**src/rtl/stream_to_video.sv**
```systemverilog
// stream_to_video: renders a packed 1-bpp byte stream as a black/white raster
// for a DVI encoder.
//   clk_i, rst_i  : single clock, synchronous active-high reset
//   ce_i          : pixel-advance enable from the encoder
//   s_dat_i       : 8 pixels per byte, MSB displayed first
//   s_sof_i       : marks the first byte of a frame
//   s_valid_i     : byte valid; s_ready_o accepts it (combinational from FIFO level)
//   de_o, pix_o   : registered data enable and pixel
//   frame_o       : one-cycle pulse after the ce_i cycle at col=0,row=0
//   underflow_o   : sticky, set when a byte was needed while the FIFO was empty
module stream_to_video #(
    parameter logic [9:0]  NumColTotal  = 10'd800,
    parameter logic [9:0]  NumColActive = 10'd640,
    parameter logic [9:0]  NumRowTotal  = 10'd525,
    parameter logic [9:0]  NumRowActive = 10'd480,
    parameter int unsigned FifoDepth    = 16
) (
    input  logic       clk_i,
    input  logic       rst_i,
    input  logic       ce_i,
    input  logic [7:0] s_dat_i,
    input  logic       s_sof_i,
    input  logic       s_valid_i,
    output logic       s_ready_o,
    output logic       de_o,
    output logic       pix_o,
    output logic       frame_o,
    output logic       underflow_o
);

    localparam int unsigned AddrW = $clog2(FifoDepth);
    localparam int unsigned CntW  = AddrW + 1;

    typedef enum logic {
        SYNC = 1'b0,
        RUN  = 1'b1
    } state_e;

    state_e state_q;
    state_e state_d;

    // Byte FIFO holding {sof, dat}
    logic [8:0]       mem [FifoDepth];
    logic [AddrW-1:0] wr_ptr;
    logic [AddrW-1:0] rd_ptr;
    logic [CntW-1:0]  count;
    logic             full;
    logic             empty;
    logic             push;
    logic             pop;
    logic             head_sof;
    logic [7:0]       head_dat;

    // Raster position
    logic [9:0] col;
    logic [9:0] row;
    logic       active;
    logic       origin;
    logic       fetch;

    // Pixel path control decided by the FSM
    logic       load;
    logic       kill;
    logic       set_uf;
    logic [6:0] shreg;

    assign full      = (count == CntW'(FifoDepth));
    assign empty     = (count == '0);
    assign s_ready_o = !full && !rst_i;
    assign push      = s_valid_i && s_ready_o;
    assign head_sof  = mem[rd_ptr][8];
    assign head_dat  = mem[rd_ptr][7:0];

    assign active = (col < NumColActive) && (row < NumRowActive);
    assign origin = (col == 10'd0) && (row == 10'd0);
    assign fetch  = ce_i && active && (col[2:0] == 3'd0);

    // FIFO storage; contents are don't-care once pointers are reset
    always_ff @(posedge clk_i) begin
        if (push) begin
            mem[wr_ptr] <= {s_sof_i, s_dat_i};
        end
    end

    // FIFO pointers and level
    always_ff @(posedge clk_i) begin
        if (rst_i) begin
            wr_ptr <= '0;
            rd_ptr <= '0;
            count  <= '0;
        end else begin
            if (push) begin
                wr_ptr <= wr_ptr + AddrW'(1);
            end
            if (pop) begin
                rd_ptr <= rd_ptr + AddrW'(1);
            end
            if (push && !pop) begin
                count <= count + CntW'(1);
            end else if (pop && !push) begin
                count <= count - CntW'(1);
            end
        end
    end

    // Column/row counters
    always_ff @(posedge clk_i) begin
        if (rst_i) begin
            col <= '0;
            row <= '0;
        end else if (ce_i) begin
            if (col == NumColTotal - 10'd1) begin
                col <= '0;
                if (row == NumRowTotal - 10'd1) begin
                    row <= '0;
                end else begin
                    row <= row + 10'd1;
                end
            end else begin
                col <= col + 10'd1;
            end
        end
    end

    // State register
    always_ff @(posedge clk_i) begin
        if (rst_i) begin
            state_q <= SYNC;
        end else begin
            state_q <= state_d;
        end
    end

    // Next state, FIFO pop and pixel-path control
    always_comb begin
        state_d = state_q;
        pop     = 1'b0;
        load    = 1'b0;
        kill    = 1'b0;
        set_uf  = 1'b0;
        case (state_q)
            SYNC: begin
                // Discard bytes until a frame start is at the head
                if (!empty && !head_sof) begin
                    pop = 1'b1;
                end else if (fetch && origin && !empty) begin
                    pop     = 1'b1;
                    load    = 1'b1;
                    state_d = RUN;
                end
            end
            RUN: begin
                if (fetch) begin
                    if (empty) begin
                        set_uf  = 1'b1;
                        kill    = 1'b1;
                        state_d = SYNC;
                    end else if (head_sof != origin) begin
                        // Early sof is kept for the next frame; a missing sof is dropped
                        pop     = !head_sof;
                        kill    = 1'b1;
                        state_d = SYNC;
                    end else begin
                        pop  = 1'b1;
                        load = 1'b1;
                    end
                end
            end
            default: state_d = SYNC;
        endcase
    end

    // Registered video outputs and pixel shift register
    always_ff @(posedge clk_i) begin
        if (rst_i) begin
            de_o        <= 1'b0;
            pix_o       <= 1'b0;
            frame_o     <= 1'b0;
            underflow_o <= 1'b0;
            shreg       <= '0;
        end else begin
            if (set_uf) begin
                underflow_o <= 1'b1;
            end
            if (ce_i) begin
                de_o    <= active;
                frame_o <= origin;
                if (load) begin
                    pix_o <= head_dat[7];
                    shreg <= head_dat[6:0];
                end else if (active && !fetch && (state_q == RUN)) begin
                    pix_o <= shreg[6];
                    shreg <= {shreg[5:0], 1'b0};
                end else begin
                    pix_o <= 1'b0;
                    if (kill) begin
                        shreg <= '0;
                    end
                end
            end else begin
                frame_o <= 1'b0;
            end
        end
    end

endmodule

```
**config.mk**
```make
export PLATFORM = ihp-sg13g2
export DESIGN_NAME = stream_to_video
export DESIGN_NICKNAME = d
export VERILOG_FILES = /design/src/rtl/stream_to_video.sv
export SDC_FILE = /design/constraint.sdc
export NUM_CORES = 1
export LEC_CHECK = 0
export BUFFER_PORTS_ARGS = -buffer_cell sg13g2_buf_2
export CELL_PAD_IN_SITES_DETAIL_PLACEMENT = 0
export CELL_PAD_IN_SITES_GLOBAL_PLACEMENT = 2
export CORE_MARGIN = 22
export CORE_UTILIZATION = 43
export CTS_CLUSTER_DIAMETER = 150
export DETAILED_ROUTE_END_ITERATION = 16
export GPL_TIMING_DRIVEN = 0
export HOLD_SLACK_MARGIN = 0.05
export PLACE_DENSITY = 0.79
export SYNTH_ARGS = -nofsm -noshare
export SYNTH_HDL_FRONTEND = slang
export SYNTH_SLANG_ARGS = --single-unit
```
**constraint.sdc**
```tcl
create_clock -name clk_i -period 3.4 [get_ports clk_i]
set_clock_uncertainty 0.05 [all_clocks]
set_input_delay 0.34 -clock clk_i [delete_from_list [all_inputs] [get_ports clk_i]]
set_output_delay 0.34 -clock clk_i [all_outputs]
set_load 0.01 [all_outputs]
```
After elaboration in Yosys (flattened, before gate mapping)

Memory sizes are Yosys's and may differ from the RTL's. A register that Yosys moved wholly into a read port is not among the register bits.
Cells that the tools add are included.
Widths: inputs -> output; s select.

Register bits after elaboration: 45
RAM bits: 144
Bits of input ports: 13
Output and inout port bits: 5
Word-level logic and storage cells: 88
Memories: 1

Memory list:

| name | words | bits a word | read ports | clocked after Yosys merged registers in | write ports | line | RTL |
|---|---|---|---|---|---|---|---|
| mem  | 16    | 9           | 1          | 1                                       | 1           | 43   | `logic [8:0] mem [FifoDepth];` |

$add $sub $neg: 6
Magnitude comparators: 2
Equal/unequal tests: 4
Muxes and demuxes: 33
Bitwise logic cells: 2
Reductions and logical operators: 29

Operators by type and width:

| cell                  | number |
|---|---|
| $mux 1                | 21 |
| $mux 7                | 3 |
| $add 10x1->10 const B | 2 |
| $eq 10x10->1 const B  | 2 |
| $logic_not 10->1      | 2 |
| $mux 10               | 2 |
| $logic_and 1x1->1     | 13 |
| $lt 10x10->1 const B  | 1 |
| $lt 10x9->1 const B   | 1 |
| $mux 5                | 2 |
| $add 4x1->4 const B   | 2 |
| $mux 4                | 2 |
| $logic_not 1->1       | 7 |
| $pmux 1 s2            | 3 |
| $add 5x1->5 const B   | 1 |
| $eq 5x5->1 const B    | 1 |
| $logic_not 5->1       | 1 |
| $sub 5x1->5 const B   | 1 |
| $reduce_and 2->1      | 2 |
| $logic_not 3->1       | 1 |
| $reduce_bool 3->1     | 1 |
| $not 1->1             | 2 |
| $reduce_bool 2->1     | 1 |
| $reduce_or 2->1       | 1 |
| $ne 1x1->1            | 1 |

Depth between registers and ports, before layout

Gate-level depths: netlist of run 1.

Depth after elaboration: 12
Depth in mapped cells: 11
Gate-level depth less buffers: 6

Least setup slack after synthesis of run 1

OpenSTA, ideal clock, no wires.

Kind: input to register
From: input port ce_i
To: register row[9]
Data arrival time: 1.438 ns
Data required time: 3.228 ns
Path slack: 1.791 ns
Stages on the path: 10
Buffers on the path: 4
Cell sequence: buf_4 and4_1 buf_2 nand3_1 buf_2 or4_1 buf_1 or4_1 xnor2_1 nor2_1

Longest elaborated chain between the ends: 1

Ends and longest elaborated chain:

| what                       | line | RTL |
|---|---|---|
| start: declaration         | 20   | `input logic ce_i,` |
| $reduce_and 2->1 (no line) | n/a  |  |
| end signal: assignment     | 117  | `row <= row + 10'd1;` |
| end: declaration           | 56   | `logic [9:0] row;` |

No other way between the ends.
A chain may end at the register's enable or synchronous reset.

==> results.cfg, run 1 <==
[critical_path]
worstSetupStartpointType = register
worst_ep_arrival_time_ns = 2.70
reg2regPathDepth = 10
cp_max_fo = 8
worstSetupPathType = register to register
r2r_end = shreg[2]
worst_ep_required_time_ns = 3.58
regToRegSetupSlack_ns = 0.88
cpMaxStageDelayCell = buf_1
path_cells = buf_4 > buf_1 > buf_2 > buf_1 > buf_1 > buf_1 > mux4_1 > mux4_1 > o21ai_1 > a221oi_1
critPathMaxStageDelay_ns = 0.37
cp-end-kind = register
cpMostUsedCell = buf_1

[floorplanning]
fp.dieH_um = 244
dieArea_um2 = 59300
pin_count = 18
taps = 0
floorplan.initialDensity_pct = 43.8
core-area_um2 = 39200
die_x_um = 244
num_rows = 52

[cts]
ctsHoldBuffers = 0
htreeDepth = 5
clk_path_buf_depth = 3
cts_resized = 0
clk_latency_ns = 0.37
clock_sinks = 193
cts_tree = done
cts_setup_buffers = 0
cts-root-buf = buf_8
path_clk_slew_ns = 0.03
cts_buffers = 49

[synth]
synthTopCellsByCount = 193 x dfrbpq_1, 153 x mux2_1, 44 x mux4_1, 44 x nor2_1, 35 x buf_1
synth_top_area_cell = dfrbpq_1
ys_types = 35
synthCells = 710
synth_top_area_share_pct = 55.2
ys_warn_count = 1
yosysSeqAreaShare_pct = 55.2
yosysMostFrequentCell = dfrbpq_1
synth_area_leaders = dfrbpq_1 55%, mux2_1 16%, mux4_1 9.8%, nor2_1 1.9%, buf_8 1.7%
syn_area_um2 = 17100
synth.avg_cell_area_um2 = 24.1
ys_seq_elements = 193
synth_flop_cell = dfrbpq_1

[worst_hold_path]
holdPathStages = 3
min_from = ce_i
hold_end = pix_o
min_path_type = primary input to register

[route]
ant_nets = 0
wl_per_cell_um = 31.8
drtIter0Drc = 294
vias = 6035
first_pass_iters = 5
wl_um = 31800
route.detailed.drc = 0
routed_via_density = 6.03

[global_routing]
grt_pass1_wl_um = 48700
antenna_found_initial = 0
grtUsageTotal_pct = 7.39
grt-ovfl-total = 0
grt_max_degree = 17
busiest_layer = Metal2
metal4_usage_pct = 0.246
grt_pass1_vias = 6477
grt_util_metal2_pct = 19.7
grt_use_metal3_pct = 10.7

[finish]
drive_gt1_share_pct = 10.6
fin_cells = 1001
area_growth_syn_to_layout_pct = 19.1
num-nets-final = 1015
post-route-util_pct = 52.1
n_antenna_cell = 0

[placed_design]
place.port_buffers = 7
gp_congestion = 0.468
hpwlAfterDp_um = 23300
dp.cells = 951

[pwr]
ir_drop_mv = 11.4
power.total_uw = 6260
p_leak_uw = 1.30
power.density_nw_per_um2 = 307

[status]
violations = max-fanout violations
status = complete, but fails checks

[timing]
finalCriticalPeriod_ns = 2.52
slew_viol_final = 0
fanout_violations = 1
setup_violations = 0
max_freq_mhz = 396
setup_tns_ns = 0
min_period_over_period_pct = 74.2
whs_ns = 0.129
grt_setup_unrepaired = no
max_slew.worst_pin.slew_ns = 0.470
finalHoldViolCount = 0
relSlewSlack_pct = 81.3

[run]
maxCapViolCount = 0
==> state kept, by name, indices dropped and copies added, names as in the netlist, named ones only <==
| name | count |
|---|---|
| mem | 144 |
| row | 10 |
| col | 10 |
| pix_o | 1 |
| wr_ptr | 4 |
| frame_o | 1 |
| count | 5 |
| state_q | 1 |
| shreg | 7 |
| de_o | 1 |
| underflow_o | 1 |
| rd_ptr | 4 |
==> how the worst max path moves through the flow <==
stage / start / end / slack, ns / depth (start not counted)
finish: register / shreg[2] / 0.88 / 10
global route: register / shreg[4] / 0.64 / 10
CTS: register / shreg[2] / 0.80 / 10
detailed placement: register / shreg[2] / 0.82 / 10
floorplan: ce_i / row[9] / 1.79 / 10
global placement: register / shreg[6] / 1.50 / 7
==> where the power goes <==
| part | internal [µW] | switching, µW | total (µW) |
|---|---|---|---|
| logic | 453 | 369 | 822 |
| clock network | 1400 | 696 | 2090 |
| registers | 3290 | 52.1 | 3340 |
==> metal layers <==
| metal | part of all wire (%) | wire length, µm |
|---|---|---|
| Metal2 | 55 | 17500 |
| Metal3 | 40 | 12900 |
| Metal4 | 4.5 | 1420 |
| Metal5 | 0 | 0 |
==> worst max-delay path: cells and delay by family (launching register included) <==
kind | cells | cell delay [ns]
muxes | 2 | 0.39
DFF | 1 | 0.17
AOI/OAI and AO/OA | 2 | 0.23
buffers and inverters | 6 | 1.53
==> cell families after synthesis <==
group | after synthesis | share of synthesized area [%]
AO/OA/AOI/OAI | 51 | 3.10
multiplexers | 197 | 26.0
XOR/XNOR | 25 | 2.12
buffers and inverters | 101 | 5.86
AND/OR/NAND/NOR | 142 | 7.70
other | 1 | 0.0424
flip-flops | 193 | 55.2
==> per-stage QoR <==
| step | cell area [µm²] | setup slack [ns] |
|---|---|---|
| after floorplan | 18500 | 1.79 |
| after global placement | 18600 | 1.50 |
| after detailed placement | 18900 | 0.822 |
| after CTS | 20400 | 0.800 |
| after global routing | 20400 | 0.645 |
| final | 20400 | 0.878 |
==> layout make-up <==
cell class / count / area [µm²]
multi-input combinational: 415 / 6670
buffer: 78 / 878
sequential: 193 / 9450
clock inverter: 1 / 5.44
inverter: 23 / 125
clock buffer: 49 / 1500
timing repair buffer: 49 / 368
fill: 2065 / 18800
tie: 193 / 1400
==> layout by cell type (no fill, tap or decap), types with 18 or more instances in the layout <==
master	Yosys	final
buf_8	12	45
inv_1	23	24
buf_2	20	27
buf_1	35	77
nand2_1	21	21
a21oi_1	18	18
mux4_1	44	44
tiehi	1	193
nor2_1	44	44
dfrbpq_1	193	193
mux2_1	153	153
Power figures use the tool's default switching activity.
==> run 2: changes to the inputs <==
Settings changed: ABC_AREA from default to 1, CORE_UTILIZATION 43 to 42, PLACE_DENSITY 0.79 to 0.85.
Clock period 3.4 ns to 2.5 ns, I/O delays scaled along.
==> results.cfg, run 2 <==
[status]
violations = max-fanout violations
status = complete, but fails checks

[finish]
drive_gt1_share_pct = 9.90
final_common_cell = nand2_1
multi_input_area_um2 = 6560
mostFrequentLayoutCells = 317 x nand2_1, 193 x dfrbpq_1, 193 x tiehi
fill_cells = 2381
area_growth_syn_to_layout_pct = 21.1
reg_top3 = mem x144, col x10, row x10
regArea_um2 = 9450
num-nets-final = 1449
n_antenna_cell = 0
largest_register = mem
largest_reg_flops = 144

[route]
wl_um = 43500
drtIter0Drc = 377
vias = 8217
ant_nets = 0
wl_per_cell_um = 30.3
routed_via_density = 5.73
first_pass_iters = 4
route.detailed.drc = 0

[timing]
max_freq_mhz = 441
relSlewSlack_pct = 84.3
grt_setup_unrepaired = no
slew_viol_final = 0
finalHoldViolCount = 0
finalCriticalPeriod_ns = 2.27
setup_tns_ns = 0
min_period_over_period_pct = 90.7
fanout_violations = 1
max_slew.worst_pin.slew_ns = 0.393
setup_violations = 0

[synth]
synthTopCellsByCount = 317 x nand2_1, 193 x dfrbpq_1, 154 x o21ai_1
ys_seq_elements = 193
synth.avg_cell_area_um2 = 15.5
ys_types = 31
synth_top_area_cell = dfrbpq_1
ys_warn_count = 1
yosysMostFrequentCell = nand2_1
synth_top_area_share_pct = 55.4
yosysSeqAreaShare_pct = 55.4
synth_area_leaders = dfrbpq_1 55%, nand2_1 13%, o21ai_1 8.2%, nand3_1 7.1%, a21oi_1 2.0%
synth_flop_cell = dfrbpq_1
syn_area_um2 = 17100
synthCells = 1102

[critical_path]
worstSetupPathType = primary input to register
worst_ep_required_time_ns = 2.68
path_cells = dlygate4sd3_1 > buf_1 > buf_1 > a21oi_2 > nand2_2 > nor3_1 > nand2_1 > buf_1 > buf_1 > buf_2 > buf_1 > o21ai_1
cpMaxStageDelayCell = dlygate4sd3_1
worst_ep_arrival_time_ns = 2.45
cp-end-kind = register
critPathBufInv = 7
critPathMaxStageDelay_ns = 0.36
worstSetupStartpointType = primary input
cp_max_fo = 8
cpMostUsedCell = buf_1
path_delay_family = buffers and inverters

[global_routing]
grt_max_degree = 17
grt_pass1_vias = 8553
grt_pass1_wl_um = 64300
grtUsageTotal_pct = 9.60
antenna_found_initial = 0
grt-ovfl-total = 0

[cts]
clock_sinks = 193
cts-root-buf = buf_8
path_clk_slew_ns = 0.03
clk_path_buf_depth = 3
htreeDepth = 5
cts_resized = 0
cts_buffers = 49
cts_tree = done
clk_latency_ns = 0.37

[floorplanning]
die_x_um = 246
dieArea_um2 = 60300
pin_count = 18
core-area_um2 = 40300
num_rows = 53
floorplan.initialDensity_pct = 42.4
taps = 0
fp.dieH_um = 246

[placed_design]
hpwlAfterDp_um = 33300
gp_congestion = 0.477
place.port_buffers = 15

[run]
maxCapViolCount = 0

[pwr]
ir_drop_mv = 10.0
power.total_uw = 9050
p_leak_uw = 1.31
power.density_nw_per_um2 = 438

[worst_hold_path]
min_path_type = primary input to register
[run 2: area by class of cell]
class                      count  area share [%]
sequential                   193            45.7
timing repair buffer          91            3.41
tie                          193            6.78
inverter                      55            1.65
clock buffer                  49            7.28
buffer                        77            3.37
clock inverter                 1          0.0263
multi-input combinational    776            31.8
[run 2: layer usage]
layer | global-route usage, % | vias up | wire length (µm)
Metal1 | - | 4269 | -
Metal2 | 20.9 | 3793 | 20100
Metal3 | 17.4 | 147 | 22000
Metal4 | 0.244 | 8 | 1230
Metal5 | 0.159 | - | 187
[run 2: cells by family after synthesis]
| group | share of synthesized area, % |
|---|---|
| flops | 55.4 |
| buf+inv | 6.08 |
| simple gates | 27.2 |
| compound gates | 10.9 |
| xor+xnor | 0.340 |
| other cells | 0.0425 |
[run 2: per-stage QoR]
| stage | util (%) | setup slack [ns] | hold slack (ns) | instances | instance area (µm²) |
|---|---|---|---|---|---|
| 2_1_floorplan | - | 1.07 | 0.207 | 1294 | 18500 |
| 3_3_place_gp | 46.1 | 0.581 | 0.221 | 1309 | 18600 |
| 3_5_place_dp | 47.5 | 0.250 | 0.231 | 1383 | 19100 |
| 4_1_cts | 51.3 | 0.265 | 0.0563 | 1435 | 20700 |
| 5_1_grt | 51.3 | 0.104 | 0.0529 | 1435 | 20700 |
| 6_report | 51.3 | 0.232 | 0.0667 | 1435 | 20700 |
[run 2: final timing paths]
kind | from | end | slack [ns] | depth (start not counted)
max reg2reg | register | shreg[6] | 0.34 | 12
min | ce_i | pix_o | 0.07 | 3
min reg2reg | mem[2][1] | mem[2][1] | 0.24 | 2
max | rst_i | mem[12][8] | 0.23 | 12
[run 2: report_power, final]
part / total (µW) / internal (µW) / switching, µW
Sequential: 4690 / 4580 / 104
Clock: 2880 / 1900 / 979
Combinational: 1480 / 473 / 1010
[run 2: timing repair]
| action | 4_1_cts | 5_1_grt |
|---|---|---|
| endpoints found under the hold margin | 2 | 0 |
| hold buffers | 2 | 0 |
| setup buffers | 0 | 0 |
[run 2: worst min-delay path: cells and delay by family]
family | cells | cell delay [ns]
compound gates | 2 | 0.14
buf+inv | 1 | 0.07
==> run 3: changes to the inputs <==
Settings changed: ABC_AREA 1 to default, CORE_UTILIZATION 42 to 43, PLACE_DENSITY 0.85 to 0.79.
==> results.cfg, run 3 (synthesized netlist as in run 1, its figures left out) <==
[finish]
mostFrequentLayoutCells = 193 x dfrbpq_1, 193 x tiehi, 153 x mux2_1
largest_reg_flops = 144
largest_register = mem
regArea_um2 = 9450
drive_gt1_share_pct = 10.8
n_antenna_cell = 0
reg_top3 = mem x144, col x10, row x10
multi_input_area_um2 = 6670
area_growth_syn_to_layout_pct = 19.2
fill_cells = 2066
num-nets-final = 1016
post-route-util_pct = 52.2

[cts]
cts_tree = done
path_clk_slew_ns = 0.03
cts-root-buf = buf_8
htreeDepth = 5
clk_latency_ns = 0.37
cts_setup_buffers = 0
clk_path_buf_depth = 3
clock_sinks = 193
cts_buffers = 49

[timing]
finalHoldViolCount = 0
relSlewSlack_pct = 81.4
slew_viol_final = 0
setup_tns_ns = 0
grt_setup_unrepaired = no
min_period_over_period_pct = 88.6
setup_violations = 0
max_slew.worst_pin.slew_ns = 0.467
fanout_violations = 1
max_freq_mhz = 452
finalCriticalPeriod_ns = 2.21

[pwr]
power.density_nw_per_um2 = 417
ir_drop_mv = 15.5
p_leak_uw = 1.30

[critical_path]
worst_ep_arrival_time_ns = 2.39
worstSetupPathType = register to register
cp-end-kind = register
worst_ep_required_time_ns = 2.68
worstSetupStartpointType = register
cp_max_fo = 8

[placed_design]
gp_congestion = 0.468
hpwlAfterDp_um = 23300
place.port_buffers = 7

[route]
routed.top_layer = Metal4
ant_nets = 0
wl_metal4_um = 1250
drtIter0Drc = 285
routed_via_density = 6.01
wl_per_cell_um = 31.8
routedLengthmetal2_um = 17800
route.detailed.drc = 0
wl_metal3_um = 12800
wl_um = 31900
first_pass_iters = 4
vias = 6022

[floorplanning]
num_rows = 52
floorplan.initialDensity_pct = 43.8
die_x_um = 244
dieArea_um2 = 59300
core-area_um2 = 39200
pin_count = 18
taps = 0
fp.dieH_um = 244

[global_routing]
grt_pass1_vias = 6481
grtUsageTotal_pct = 7.39
grt-ovfl-total = 0
antenna_found_initial = 0
grt_max_degree = 17
grt_pass1_wl_um = 48700

[status]
violations = max-fanout violations
status = complete, but fails checks

[run]
maxCapViolCount = 0

[worst_hold_path]
min_path_type = primary input to register
-- run 3: cell types whose count changed in the layout (fill, tap and decap cells not counted), moves of 44 or more --
cell     before  now
buf_1       120   75
nand2_1     317   21
nand3_1     133   16
mux2_1        0  153
o21ai_1     154   15
mux4_1        0   44
-- run 3: worst paths after layout --
kind / startpoint / endpoint / slack [ns] / depth (start not counted)
hold reg to reg: underflow_o / underflow_o / 0.23 / 2
setup reg to reg: register / shreg[2] / 0.29 / 10
setup / recovery: register / shreg[2] / 0.29 / 10
hold / removal: s_dat_i[6] / mem[0][6] / 0.11 / 2
-- run 3: what timing repair did --
action	in CTS	in global routing
hold buffers	1	0
resized for setup	1	1
endpoints found under the setup margin	4	3
gates cloned	0	0
hold endpoints to repair	1	0
-- run 3: final cells by class --
cell class                 count  share of cell area, %
clock inverter                 1                 0.0267
sequential                   193                   46.3
buffer                        78                   4.30
clock buffer                  49                   7.36
timing repair buffer          50                   1.90
tie                          193                   6.86
multi-input combinational    415                   32.6
inverter                      23                  0.613
-- run 3: layer usage --
metal | up-vias | GRT usage, %
Metal1 | 3125 | -
Metal2 | 2795 | 19.7
Metal3 | 102 | 10.7
Metal4 | 0 | 0.246
Metal5 | - | 0
-- run 3: stage by stage --
stage               total power [µW]  area (µm²)  std cells  setup WS (ns)  hold WS (ns)
floorplan                       5440       18500        902          0.934         0.226
global placement                5660       18600        909          0.597         0.229
detailed placement              5690       18900        951        -0.0775         0.230
CTS                             8550       20400       1002         0.0684        0.0865
global route                    8780       20400       1002         0.0980         0.101
finish                          8510       20400       1002          0.285         0.109
-- run 3: worst max-delay path, cell delays in order (launching register included) --
cell	delay (ns)
dfrbpq_1	0.17
buf_4	0.09
buf_2	0.20
buf_2	0.18
buf_2	0.24
buf_1	0.19
buf_1	0.31
mux4_1	0.19
mux4_1	0.21
o21ai_1	0.07
a221oi_1	0.16
-- run 3: power by group --
group / switching, µW / total, µW / internal [µW]
logic: 504 / 1120 / 618
clock network: 948 / 2850 / 1900
registers: 71.6 / 4540 / 4470
